--- config.mk ---
export PLATFORM = ihp-sg13g2
export DESIGN_NAME = div_cnt_mon
export DESIGN_NICKNAME = d
export VERILOG_FILES = /design/src/rtl/div_pkg.sv /design/src/rtl/div_wrap_ctr.sv /design/src/rtl/div_cnt_mon.sv
export SDC_FILE = /design/constraint.sdc
export NUM_CORES = 1
export LEC_CHECK = 0
export BUFFER_PORTS_ARGS = -buffer_cell sg13g2_buf_2
export CORE_MARGIN = 20
export CORE_UTILIZATION = 45
export DETAILED_ROUTE_END_ITERATION = 16
export GPL_TIMING_DRIVEN = 0
export PLACE_DENSITY_LB_ADDON = 0.25
export SLEW_MARGIN = 40
export SYNTH_ARGS = -nofsm -noshare
export SYNTH_HDL_FRONTEND = slang
export SYNTH_HIERARCHICAL = 1
export SYNTH_SLANG_ARGS = --single-unit
--- constraint.sdc ---
create_clock -name clk -period 3.38 [get_ports clk]
set_clock_uncertainty 0.05 [all_clocks]
set_input_delay 0.169 -clock clk [delete_from_list [all_inputs] [get_ports clk]]
set_output_delay 0.169 -clock clk [all_outputs]
set_load 0.01 [all_outputs]
--- src/rtl/div_pkg.sv ---
// Shared definitions for the phase-divider monitor family: FSM state type,
// default phase width and the modular phase-advance helper.
package div_pkg;

    localparam int unsigned CNT_W_DEF = 2;

    typedef enum logic [1:0] {
        IDLE = 2'd0,
        ACQ  = 2'd1,
        LOCK = 2'd2,
        ERR  = 2'd3
    } div_state_t;

    // Expected successor of a phase value of width w (wraps modulo 2**w).
    function automatic int unsigned next_phase(input int unsigned cnt, input int unsigned w);
        return (cnt + 32'd1) & ((32'd1 << w) - 32'd1);
    endfunction

endpackage

--- src/rtl/div_wrap_ctr.sv ---
// Free-running modulo-2**WRAP_W event counter; clear dominates increment.
module div_wrap_ctr #(
    parameter int unsigned WRAP_W = 16
) (
    input  logic              clk,
    input  logic              rst,
    input  logic              clr,
    input  logic              inc,
    output logic [WRAP_W-1:0] cnt
);

    always_ff @(posedge clk) begin
        if (rst || clr) begin
            cnt <= '0;
        end else if (inc) begin
            cnt <= cnt + 1'b1;
        end
    end

endmodule

--- src/rtl/div_cnt_mon.sv ---
// Monitor for the divide-by-4 phase counter: checks +1 stepping, tracks lock,
// and derives the wrap tick, divided clock and locked-wrap count.
module div_cnt_mon
    import div_pkg::*;
#(
    parameter int unsigned CNT_W      = CNT_W_DEF,
    parameter int unsigned LOCK_N     = 4,
    parameter int unsigned WRAP_W     = 16,
    parameter int unsigned ERR_STICKY = 1
) (
    input  logic              clk,
    input  logic              rst,
    input  logic [CNT_W-1:0]  pi_cnt,
    input  logic              pi_clr,
    output logic              po_tick,
    output logic              po_div,
    output logic              po_lock,
    output logic              po_err,
    output logic [WRAP_W-1:0] po_wrap_cnt
);

    localparam logic [CNT_W-1:0] CNT_MAX   = '1;
    localparam logic [3:0]       GOOD_LAST = 4'(LOCK_N - 1);

    logic [CNT_W-1:0] cnt_q;
    logic [CNT_W-1:0] cnt_nxt;
    logic [3:0]       good;
    div_state_t       state;
    logic             step_ok;
    logic             wrap_det;
    logic             wrap_inc;

    assign cnt_nxt  = CNT_W'(next_phase(32'(cnt_q), CNT_W));
    assign step_ok  = (pi_cnt == cnt_nxt);
    assign wrap_det = (cnt_q == CNT_MAX) && (pi_cnt == '0);
    // Only wraps judged while already locked are counted.
    assign wrap_inc = wrap_det && (state == LOCK);

    always_ff @(posedge clk) begin
        if (rst) begin
            cnt_q   <= '0;
            po_tick <= 1'b0;
            po_div  <= 1'b0;
            good    <= '0;
            state   <= IDLE;
        end else begin
            cnt_q   <= pi_cnt;
            po_tick <= wrap_det;
            po_div  <= pi_cnt[CNT_W-1];
            unique case (state)
                IDLE: begin
                    state <= ACQ;
                    good  <= '0;
                end
                ACQ: begin
                    if (!step_ok) begin
                        good <= '0;
                    end else if (good == GOOD_LAST) begin
                        state <= LOCK;
                        good  <= '0;
                    end else begin
                        good <= good + 1'b1;
                    end
                end
                LOCK: begin
                    if (!step_ok) state <= ERR;
                end
                ERR: begin
                    if ((ERR_STICKY == 0) || pi_clr) begin
                        state <= ACQ;
                        good  <= '0;
                    end
                end
                default: state <= IDLE;
            endcase
        end
    end

    assign po_lock = (state == LOCK);
    assign po_err  = (state == ERR);

    div_wrap_ctr #(
        .WRAP_W (WRAP_W)
    ) u_wrap_ctr (
        .clk (clk),
        .rst (rst),
        .clr (pi_clr),
        .inc (wrap_inc),
        .cnt (po_wrap_cnt)
    );

endmodule

==> results of run 1 <==
[worst min-delay path by stage]
stage	end	slack, ps	cells after the start
after CTS	cnt_q[0]	80	2
after global placement	po_tick	270	2
after detailed placement	po_tick	280	2
after floorplan	cnt_q[0]	210	1
final	cnt_q[0]	90	2
after global routing	cnt_q[0]	70	2
[kinds of logic after synthesis]
logic type                count (synthesis)  synth area share [%]
AOI/OAI and AO/OA                        14                 5.225
xor gates and xnor gates                  5                 2.903
buffers and inverters                    12                 5.007
DFF                                      25                 48.98
muxes                                     9                 6.604
other                                     2                0.5806
and+or+nand+nor                          83                 30.70
[per-stage QoR]
| stage | utilization, % | std cells | hold slack [ps] | power [mW] |
|---|---|---|---|---|
| floorplan | - | 173 | 209.1 | 0.4231 |
| global placement | 54.34 | 197 | 267.0 | 0.4285 |
| detailed placement | 54.89 | 201 | 283.4 | 0.4306 |
| CTS | 56.56 | 209 | 81.40 | 0.5521 |
| global route | 56.56 | 209 | 73.45 | 0.5678 |
| finish | 56.56 | 209 | 87.13 | 0.5476 |
[area by class of cell]
| cell class | instances | share of cell area, % |
|---|---|---|
| multi-input combinational | 111 | 37.82 |
| timing repair buffer | 28 | 8.218 |
| inverter | 6 | 1.088 |
| tie | 25 | 6.042 |
| clock buffer | 5 | 2.417 |
| clock inverter | 3 | 0.5438 |
| buffer | 6 | 3.082 |
| sequential | 25 | 40.79 |
[metal layers]
| layer | wire [um] | part of all wire [%] |
|---|---|---|
| Metal4 | 71 | 1.6 |
| Metal2 | 2599 | 59 |
| Metal5 | 0 | 0 |
| Metal3 | 1762 | 40 |
[cell usage after synthesis (3+ instances only)]
master / instances / area share (%)
inv_1: 6 / 1.3
xnor2_1: 3 / 1.7
o21ai_1: 4 / 1.5
dfrbpq_1: 25 / 49
nor2_1: 17 / 4.9
nand2_1: 10 / 2.9
nor4_1: 6 / 2.6
and2_1: 9 / 3.3
nand3_1: 12 / 4.4
mux2_1: 8 / 5.8
a21oi_1: 9 / 3.3
nor3_1: 6 / 2.2
nor2b_1: 5 / 1.8
nand4_1: 9 / 3.9
[power by group through the flow]
stage	registers (mW)	clock network (mW)	logic, mW
2_1_floorplan	0.407	0	0.0158
3_3_place_gp	0.407	0	0.0212
3_5_place_dp	0.408	0	0.0231
4_1_cts	0.402	0.127	0.0232
5_1_grt	0.401	0.140	0.0261
6_report	0.402	0.122	0.0234
[registers in the layout, summed over array words and instances (netlist names)]
register	cells
cnt_q	1
good	4
po_div	1
po_tick	1
state	2
u_wrap_ctr/cnt	16
[worst max-delay path, stage by stage, from the launching register on]
cell and delay, ps:
dfrbpq_1 180, nor2b_1 120, nand3b_1 130, nor3_1 280
nand4_1 160, buf_4 140, buf_8 80, buf_1 150
nor3_2 120, mux2_1 190
==> summary.txt, run 1 <==
Initial core utilization: 47.10%
CTS hold repair buffers: 0
Crit end category: flip-flop
R2r startpoint: cnt_q[0]
Vias: 1179
Cell Area, Placed: 2914 um2
Psw: 79.96 uW
Clock transition at path regs: 50 ps
Diode count: 0
Tap cell count: 0
Area grow syn2layout: 20.10%
Register area share after synthesis: 48.98%
Clk sinks: 25
Largest net degree at the start of global routing: 9
Mapped Cells: 150
Peak supply drop: 0.9299 mV
Setup ws final: 1662 ps
Leak pwr: 154.6 nW
Total grt overflow: 0
Fill cells: 308
Vias in the first global route: 1183
Period minus WS final: 1718 ps
Dpl hpwl: 3449 um
Setup bufs post-CTS: 0
DIE HEIGHT: 114.5 um
Worst setup endpoint: u_wrap_ctr/cnt[8]
Status: finished clean
F_max: 581.9 MHz
Sequential power share: 73.4%
R2R Setup Slk: 1660 ps
Final Max Slew Viols: 0
First-pass GRT wire length: 7012 um
Power Density: 182.4 nW/um2
Max-slew headroom: 86.96%
Drt total wl: 4433 um
Max-fanout violation count: 0
GP Congestion: 0.4887
Nets: 213
Gr usage total: 5.012%
Final Hold Vio Count: 0
R2R Path End: u_wrap_ctr/cnt[8]
Die W: 114.5 um
Pint: 467.5 uW
Yosys cell types: 28
Worst skew pair latency: 200 ps
Final setup TNS: 0 ps
Yosys reg bits: 25
Worst reg-to-reg path cell count: 9
Post-route ant nets: 0
Main synth FF type: dfrbpq_1
Initial antenna violation count: 0
CTS root buffer: buf_4
DRC errors left: 0
RSZ-0062 raised after global routing: no
Yosys warns: 4
Fraction of layout cells with a size suffix above 1: 18.66%
Multi-input gate area: 1136 um2
Final period util: 50.84%
CTS tree: done
Crit path DAT: 1750 ps
Netlist Area Pre-Place: 2500 um2
Commonest cells after routing, fill and taps aside: 25 x dfrbpq_1, 25 x tiehi, 25 x buf_2, 17 x nor2_1, 12 x nand3_1
Crit path launch type: flip-flop
CP max FO: 8
# setup viols final: 0
Htree depth: 2
DRT Pass-1 Iters: 4
CTS Buf Count: 5
Post_cts resized: 0
Hold_sp: pi_cnt[0]
PortBufs: 24
Row count: 19
GR Layer Usage Metal2: 13.89%
Worst Path Required: 3410 ps
Max Buffers Root-to-Sink: 2
Kind of critical path: reg -> reg
Fin area: 3003 um2
Maxcap violations: 0
I/O pin count: 25
Logic gate share of total power: 4.3%
Routed len/inst: 21.21 um
Metal3 usage: 7.046%
Register area: 1225 um2
Initial DRC count: 49
Switching portion of total power: 14.60%
Metal4 Usage GRT: 0%
Via density: 5.641
Core area: 5309 um2
Die ar.: 13120 um2
Hold Path Class: in -> reg
Syn Area/Cell: 16.67 um2
Clock power share: 22.3%
CP startpoint: cnt_q[0]
GR peak layer: Metal2
Tightest Pin Transition: 327.0 ps
Pre-CTS setup slack: 1634 ps
(Power assumes the default switching activity.)
==> run 2, diff against run 1 <==
==> constraint.sdc (replaced) <==
create_clock -name clk -period 1.45 [get_ports clk]
set_clock_uncertainty 0.05 [all_clocks]
set_input_delay 0.0725 -clock clk [delete_from_list [all_inputs] [get_ports clk]]
set_output_delay 0.0725 -clock clk [all_outputs]
set_load 0.01 [all_outputs]
==> run 2 against run 1 <==
Against the previous run: largest cell class unchanged; sequential share of layout area decreased by 2.3 points; routed wire length increased by 5.8%; first-iteration DRC count decreased by 24%; total power increased by 130%; flip-flop and latch count unchanged; combinational power increased to 2.5 times the previous value; critical endpoint unchanged; count of clock-buffer cells in the layout unchanged.
==> summary.txt, run 2 (synthesis results as in run 1) <==
Status: finished clean
Kind of critical path: reg -> reg
Top flop regs: u_wrap_ctr/cnt (16), good (4), state (2)
Max-fanout violation count: 0
Setup ws final: 84.35 ps
CP max stage delay: 190 ps
Final Hold Vio Count: 0
CP max FO: 8
Diode count: 0
Crit-path slowest cell: mux2_1
Clock transition at path regs: 50 ps
R2r startpoint: cnt_q[0]
CTS tree: done
Psw: 190.5 uW
CP startpoint: cnt_q[0]
Vias: 1213
Final Max Slew Viols: 0
Worst hold slack: 78.15 ps
Clk sinks: 25
Tightest Pin Transition: 333.1 ps
Power Density: 403.3 nW/um2
Period minus WS final: 1366 ps
Initial core utilization: 47.10%
Crit end category: flip-flop
Crit path launch type: flip-flop
CTS Buf Count: 5
Nets: 221
Most frequent CP cell: nor3_2
Row count: 19
Fraction of layout cells with a size suffix above 1: 22.12%
Core area: 5309 um2
Worst Path Required: 1480 ps
F_max: 732.3 MHz
R2R Path End: u_wrap_ctr/cnt[8]
First-pass GRT wire length: 7070 um
Die ar.: 13120 um2
Vias in the first global route: 1196
Commonest cells after routing, fill and taps aside: 25 x dfrbpq_1, 25 x tiehi, 25 x buf_2, 17 x nor2_1, 12 x nand3_1
DRC errors left: 0
Tap cell count: 0
Largest Register: u_wrap_ctr/cnt
Worst reg-to-reg path cell count: 9
Initial DRC count: 37
GP Congestion: 0.4887
Crit path DAT: 1400 ps
Post-route ant nets: 0
Kind of cell adding the most delay to the critical path: simple AND/OR/NAND/NOR gates
Pre-CTS setup slack: -263.4 ps
Gr usage total: 5.045%
Max FFs per register: 16
Pint: 1.093 mW
Max Buffers Root-to-Sink: 2
Die W: 114.5 um
Finished Layout Cells: 217
Dpl hpwl: 3449 um
Fill cells: 297
Cells along the critical path: nor2b_2, nand3b_1, nor3_2, nand4_1, buf_4, buf_8, buf_16, nor3_2, mux2_1
DRT Pass-1 Iters: 4
Routed len/inst: 21.62 um
Logic gate share of total power: 4.6%
Total power: 1.284 mW
Leak pwr: 146.2 nW
Worst Hold Path EP: state[1]
Total grt overflow: 0
Htree depth: 2
RSZ-0062 raised after global routing: yes
Cells on Worst Hold Path: 3
Maxcap violations: 0
Clock power share: 22.4%
Max-slew headroom: 86.71%
Final setup TNS: 0 ps
Area grow syn2layout: 27.36%
Via density: 5.590
I/O pin count: 25
Drt total wl: 4691 um
CTS root buffer: buf_4
Sequential power share: 73.0%
Largest net degree at the start of global routing: 9
# setup viols final: 0
Initial antenna violation count: 0
Peak supply drop: 1.800 mV
Hold Path Class: in -> reg
CP bufs+invs: 3
Final period util: 94.18%
PortBufs: 24
R2R Setup Slk: 80 ps
DIE HEIGHT: 114.5 um
Cell count after placement: 201
Switching portion of total power: 14.84%
Hold_sp: rst
Worst skew pair latency: 200 ps
## run 2: area by class of cell
cell class | count | area (um2) | area share [%]
Buffer | 6 | 92.53 | 2.906
Timing Repair Buffer | 36 | 368.3 | 11.57
Multi-Input combinational cell | 111 | 1196 | 37.55
Tie cell | 25 | 181.4 | 5.698
Sequential cell | 25 | 1225 | 38.46
Inverter | 6 | 32.66 | 1.026
Clock inverter | 3 | 16.33 | 0.5128
Clock buffer | 5 | 72.58 | 2.279
## run 2: through the flow
stage | instance area [um2] | util, %
floorplan | 2667 | -
global placement | 2885 | 54.34
detailed placement | 2914 | 54.89
CTS | 3086 | 58.13
global route | 3184 | 59.98
finish | 3184 | 59.98
## run 2: worst min-delay path, cell delays in order
cell	delay (ps)
buf_2	80
buf_1	110
a21oi_1	40
## run 2: layer usage
layer,part of all wire [%],wire length (um),global-route usage [%]
Metal5,0,0,0
Metal4,0.92,43,0
Metal3,39,1835,7.074
Metal2,60,2812,14.00
## run 2: power by group through the flow
stage,Combinational (mW),Sequential [mW],Clock [mW]
finish,0.0593,0.937,0.288
global route,0.0654,0.936,0.328
floorplan,0.0367,0.949,0
detailed placement,0.0537,0.950,0
global placement,0.0493,0.950,0
CTS,0.0578,0.937,0.296
## run 2: repair_timing
action | 4_1_cts | 5_1_grt
setup buffers | 2 | 4
endpoints found under the setup margin | 13 | 11
hold buffers | 2 | 0
resized for setup | 5 | 6
hold endpoints to repair | 2 | 0
pin swaps | 2 | 6
## run 2: worst max-delay path by stage
stage                         end  slack, ps  cells past startpoint
2_1_floorplan  u_wrap_ctr/cnt[11]        100                      7
3_3_place_gp   u_wrap_ctr/cnt[11]        -70                      7
3_5_place_dp    u_wrap_ctr/cnt[8]       -260                      9
4_1_cts        u_wrap_ctr/cnt[11]         -4                      8
5_1_grt         u_wrap_ctr/cnt[8]        -40                      9
6_report        u_wrap_ctr/cnt[8]         80                      9
==> run 3, diff against run 2 <==
--- a/config.mk
+++ b/config.mk
@@ -8,6 +8,7 @@
 export BUFFER_PORTS_ARGS = -buffer_cell sg13g2_buf_2
 export CORE_MARGIN = 20
 export CORE_UTILIZATION = 45
+export CTS_BUF_LIST = sg13g2_buf_8 sg13g2_buf_16
 export DETAILED_ROUTE_END_ITERATION = 16
 export GPL_TIMING_DRIVEN = 0
 export PLACE_DENSITY_LB_ADDON = 0.25
==> run 3 against run 2 <==
Against the previous run: cell count down 0.92%; routed wire length is 1.5% lower; highest routed layer unchanged; count of clock-buffer cells in the layout is the same; register-to-register slack hardly changed; clock power is 50% higher; worst hold slack worse by 25 ps; die area is the same; flip-flop and latch count is the same; via count fell by 0.58%; sequential power up 0.4%.
==> summary.txt, run 3 (synthesis results as in run 1) <==
Top flop regs: u_wrap_ctr/cnt (16), good (4), state (2)
Vias: 1206
Power Density: 447.6 nW/um2
Logic gate share of total power: 3.9%
Nets: 219
Crit path DAT: 1330 ps
DRT Pass-1 Iters: 4
Die ar.: 13120 um2
Switching portion of total power: 14.59%
Max-slew headroom: 87.18%
Gr usage total: 4.972%
Worst hold slack: 52.98 ps
Final period util: 93.68%
Largest Register: u_wrap_ctr/cnt
GP Congestion: 0.4887
Initial DRC count: 29
Period minus WS final: 1358 ps
Drt total wl: 4621 um
# setup viols final: 0
Leak pwr: 146.4 nW
Crit path launch type: flip-flop
Fraction of layout cells with a size suffix above 1: 22.33%
Row count: 19
Largest net degree at the start of global routing: 9
Tightest Pin Transition: 321.4 ps
Crit end category: flip-flop
DIE HEIGHT: 114.5 um
Hold Path Class: in -> reg
Peak supply drop: 1.809 mV
Area grow syn2layout: 27.87%
Max FFs per register: 16
Initial core utilization: 47.10%
Total power: 1.431 mW
CTS hold repair buffers: 0
Multi-input gate area: 1196 um2
PortBufs: 24
DRC errors left: 0
Die W: 114.5 um
F_max: 736.2 MHz
CTS Buf Count: 5
Post-route ant nets: 0
Pint: 1.222 mW
Worst skew pair latency: 140 ps
Via density: 5.609
RSZ-0062 raised after global routing: yes
I/O pin count: 25
Tap cell count: 0
Vias in the first global route: 1188
Total grt overflow: 0
First-pass GRT wire length: 7070 um
Max-fanout violation count: 0
Htree depth: 2
Fill cells: 299
Clock transition at path regs: 30 ps
Routed len/inst: 21.49 um
Clock power share: 30.3%
Maxcap violations: 0
Diode count: 0
Worst Path Required: 1420 ps
Kind of critical path: reg -> reg
Sequential power share: 65.8%
Dpl hpwl: 3449 um
Final Max Slew Viols: 0
Status: finished clean
Commonest cells after routing, fill and taps aside: 25 x dfrbpq_1, 25 x tiehi, 25 x buf_2, 17 x nor2_1, 12 x nand3_1
Register area: 1225 um2
Clk sinks: 25
Max Buffers Root-to-Sink: 2
Initial antenna violation count: 0
Core area: 5309 um2
Final Hold Vio Count: 0
Psw: 208.8 uW
CP max FO: 8
CTS root buffer: buf_8
CTS tree: done
[run 3: cell types whose count changed in the layout (fill, tap and decap cells not counted)]
cell           before  now
buf_4               8    3
dlygate4sd3_1       2    0
buf_8               2    7
[run 3: cell type report]
| cell class | instances | share of cell area (%) |
|---|---|---|
| clock buffer | 5 | 3.689 |
| tie | 25 | 5.675 |
| inverter | 6 | 1.022 |
| sequential | 25 | 38.31 |
| buffer | 6 | 2.894 |
| multi-input combinational | 111 | 37.40 |
| clock inverter | 3 | 0.5108 |
| timing repair buffer | 34 | 10.50 |
[run 3: critical path, cell delays in order (launching register included)]
cell      delay (ps)
dfrbpq_1         180
nor2b_2          100
nand3b_1         130
nor3_2           110
nand4_1          120
buf_4            120
buf_8             80
buf_16            70
nor3_2            90
mux2_1           190
[run 3: power groups by stage]
stage,combinational [mW],clock (mW),sequential [mW]
final,0.0562,0.433,0.941
after global routing,0.0622,0.468,0.941
after floorplan,0.0367,0,0.949
after CTS,0.0547,0.444,0.941
after detailed placement,0.0537,0,0.950
after global placement,0.0493,0,0.950
[run 3: timing repair]
action | 4_1_cts | 5_1_grt
endpoints found under the setup margin | 13 | 11
pin swaps | 2 | 6
setup buffers | 2 | 4
gates resized for setup | 5 | 6
[run 3: metal layers]
layer	track usage [%]	wire length, um	share of wire, %	vias to the layer above
Metal5	0	0	0	-
Metal4	0	87	1.9	0
Metal3	6.706	1755	38	21
Metal2	14.15	2777	60	537
Metal1	-	-	-	648
[run 3: per-stage QoR]
step,TNS (ps),instances,util [%],cell area (um2),worst slack [ps]
floorplan,0,173,-,2667,95.21
global placement,-381.6,197,54.34,2885,-72.04
detailed placement,-1906,201,54.89,2914,-263.4
CTS,-0.4835,211,58.37,3099,-0.4835
global route,-90.83,215,60.22,3197,-27.46
finish,0,215,60.22,3197,91.60
[run 3: final timing paths]
check                               start           endpoint  slack [ps]  cells after the start
worst min register to register    good[0]            good[0]         290                      2
worst min-delay path            pi_cnt[0]           cnt_q[0]          50                      2
worst max-delay path             cnt_q[0]  u_wrap_ctr/cnt[8]          90                      9
worst max register to register   cnt_q[0]  u_wrap_ctr/cnt[8]          90                      9
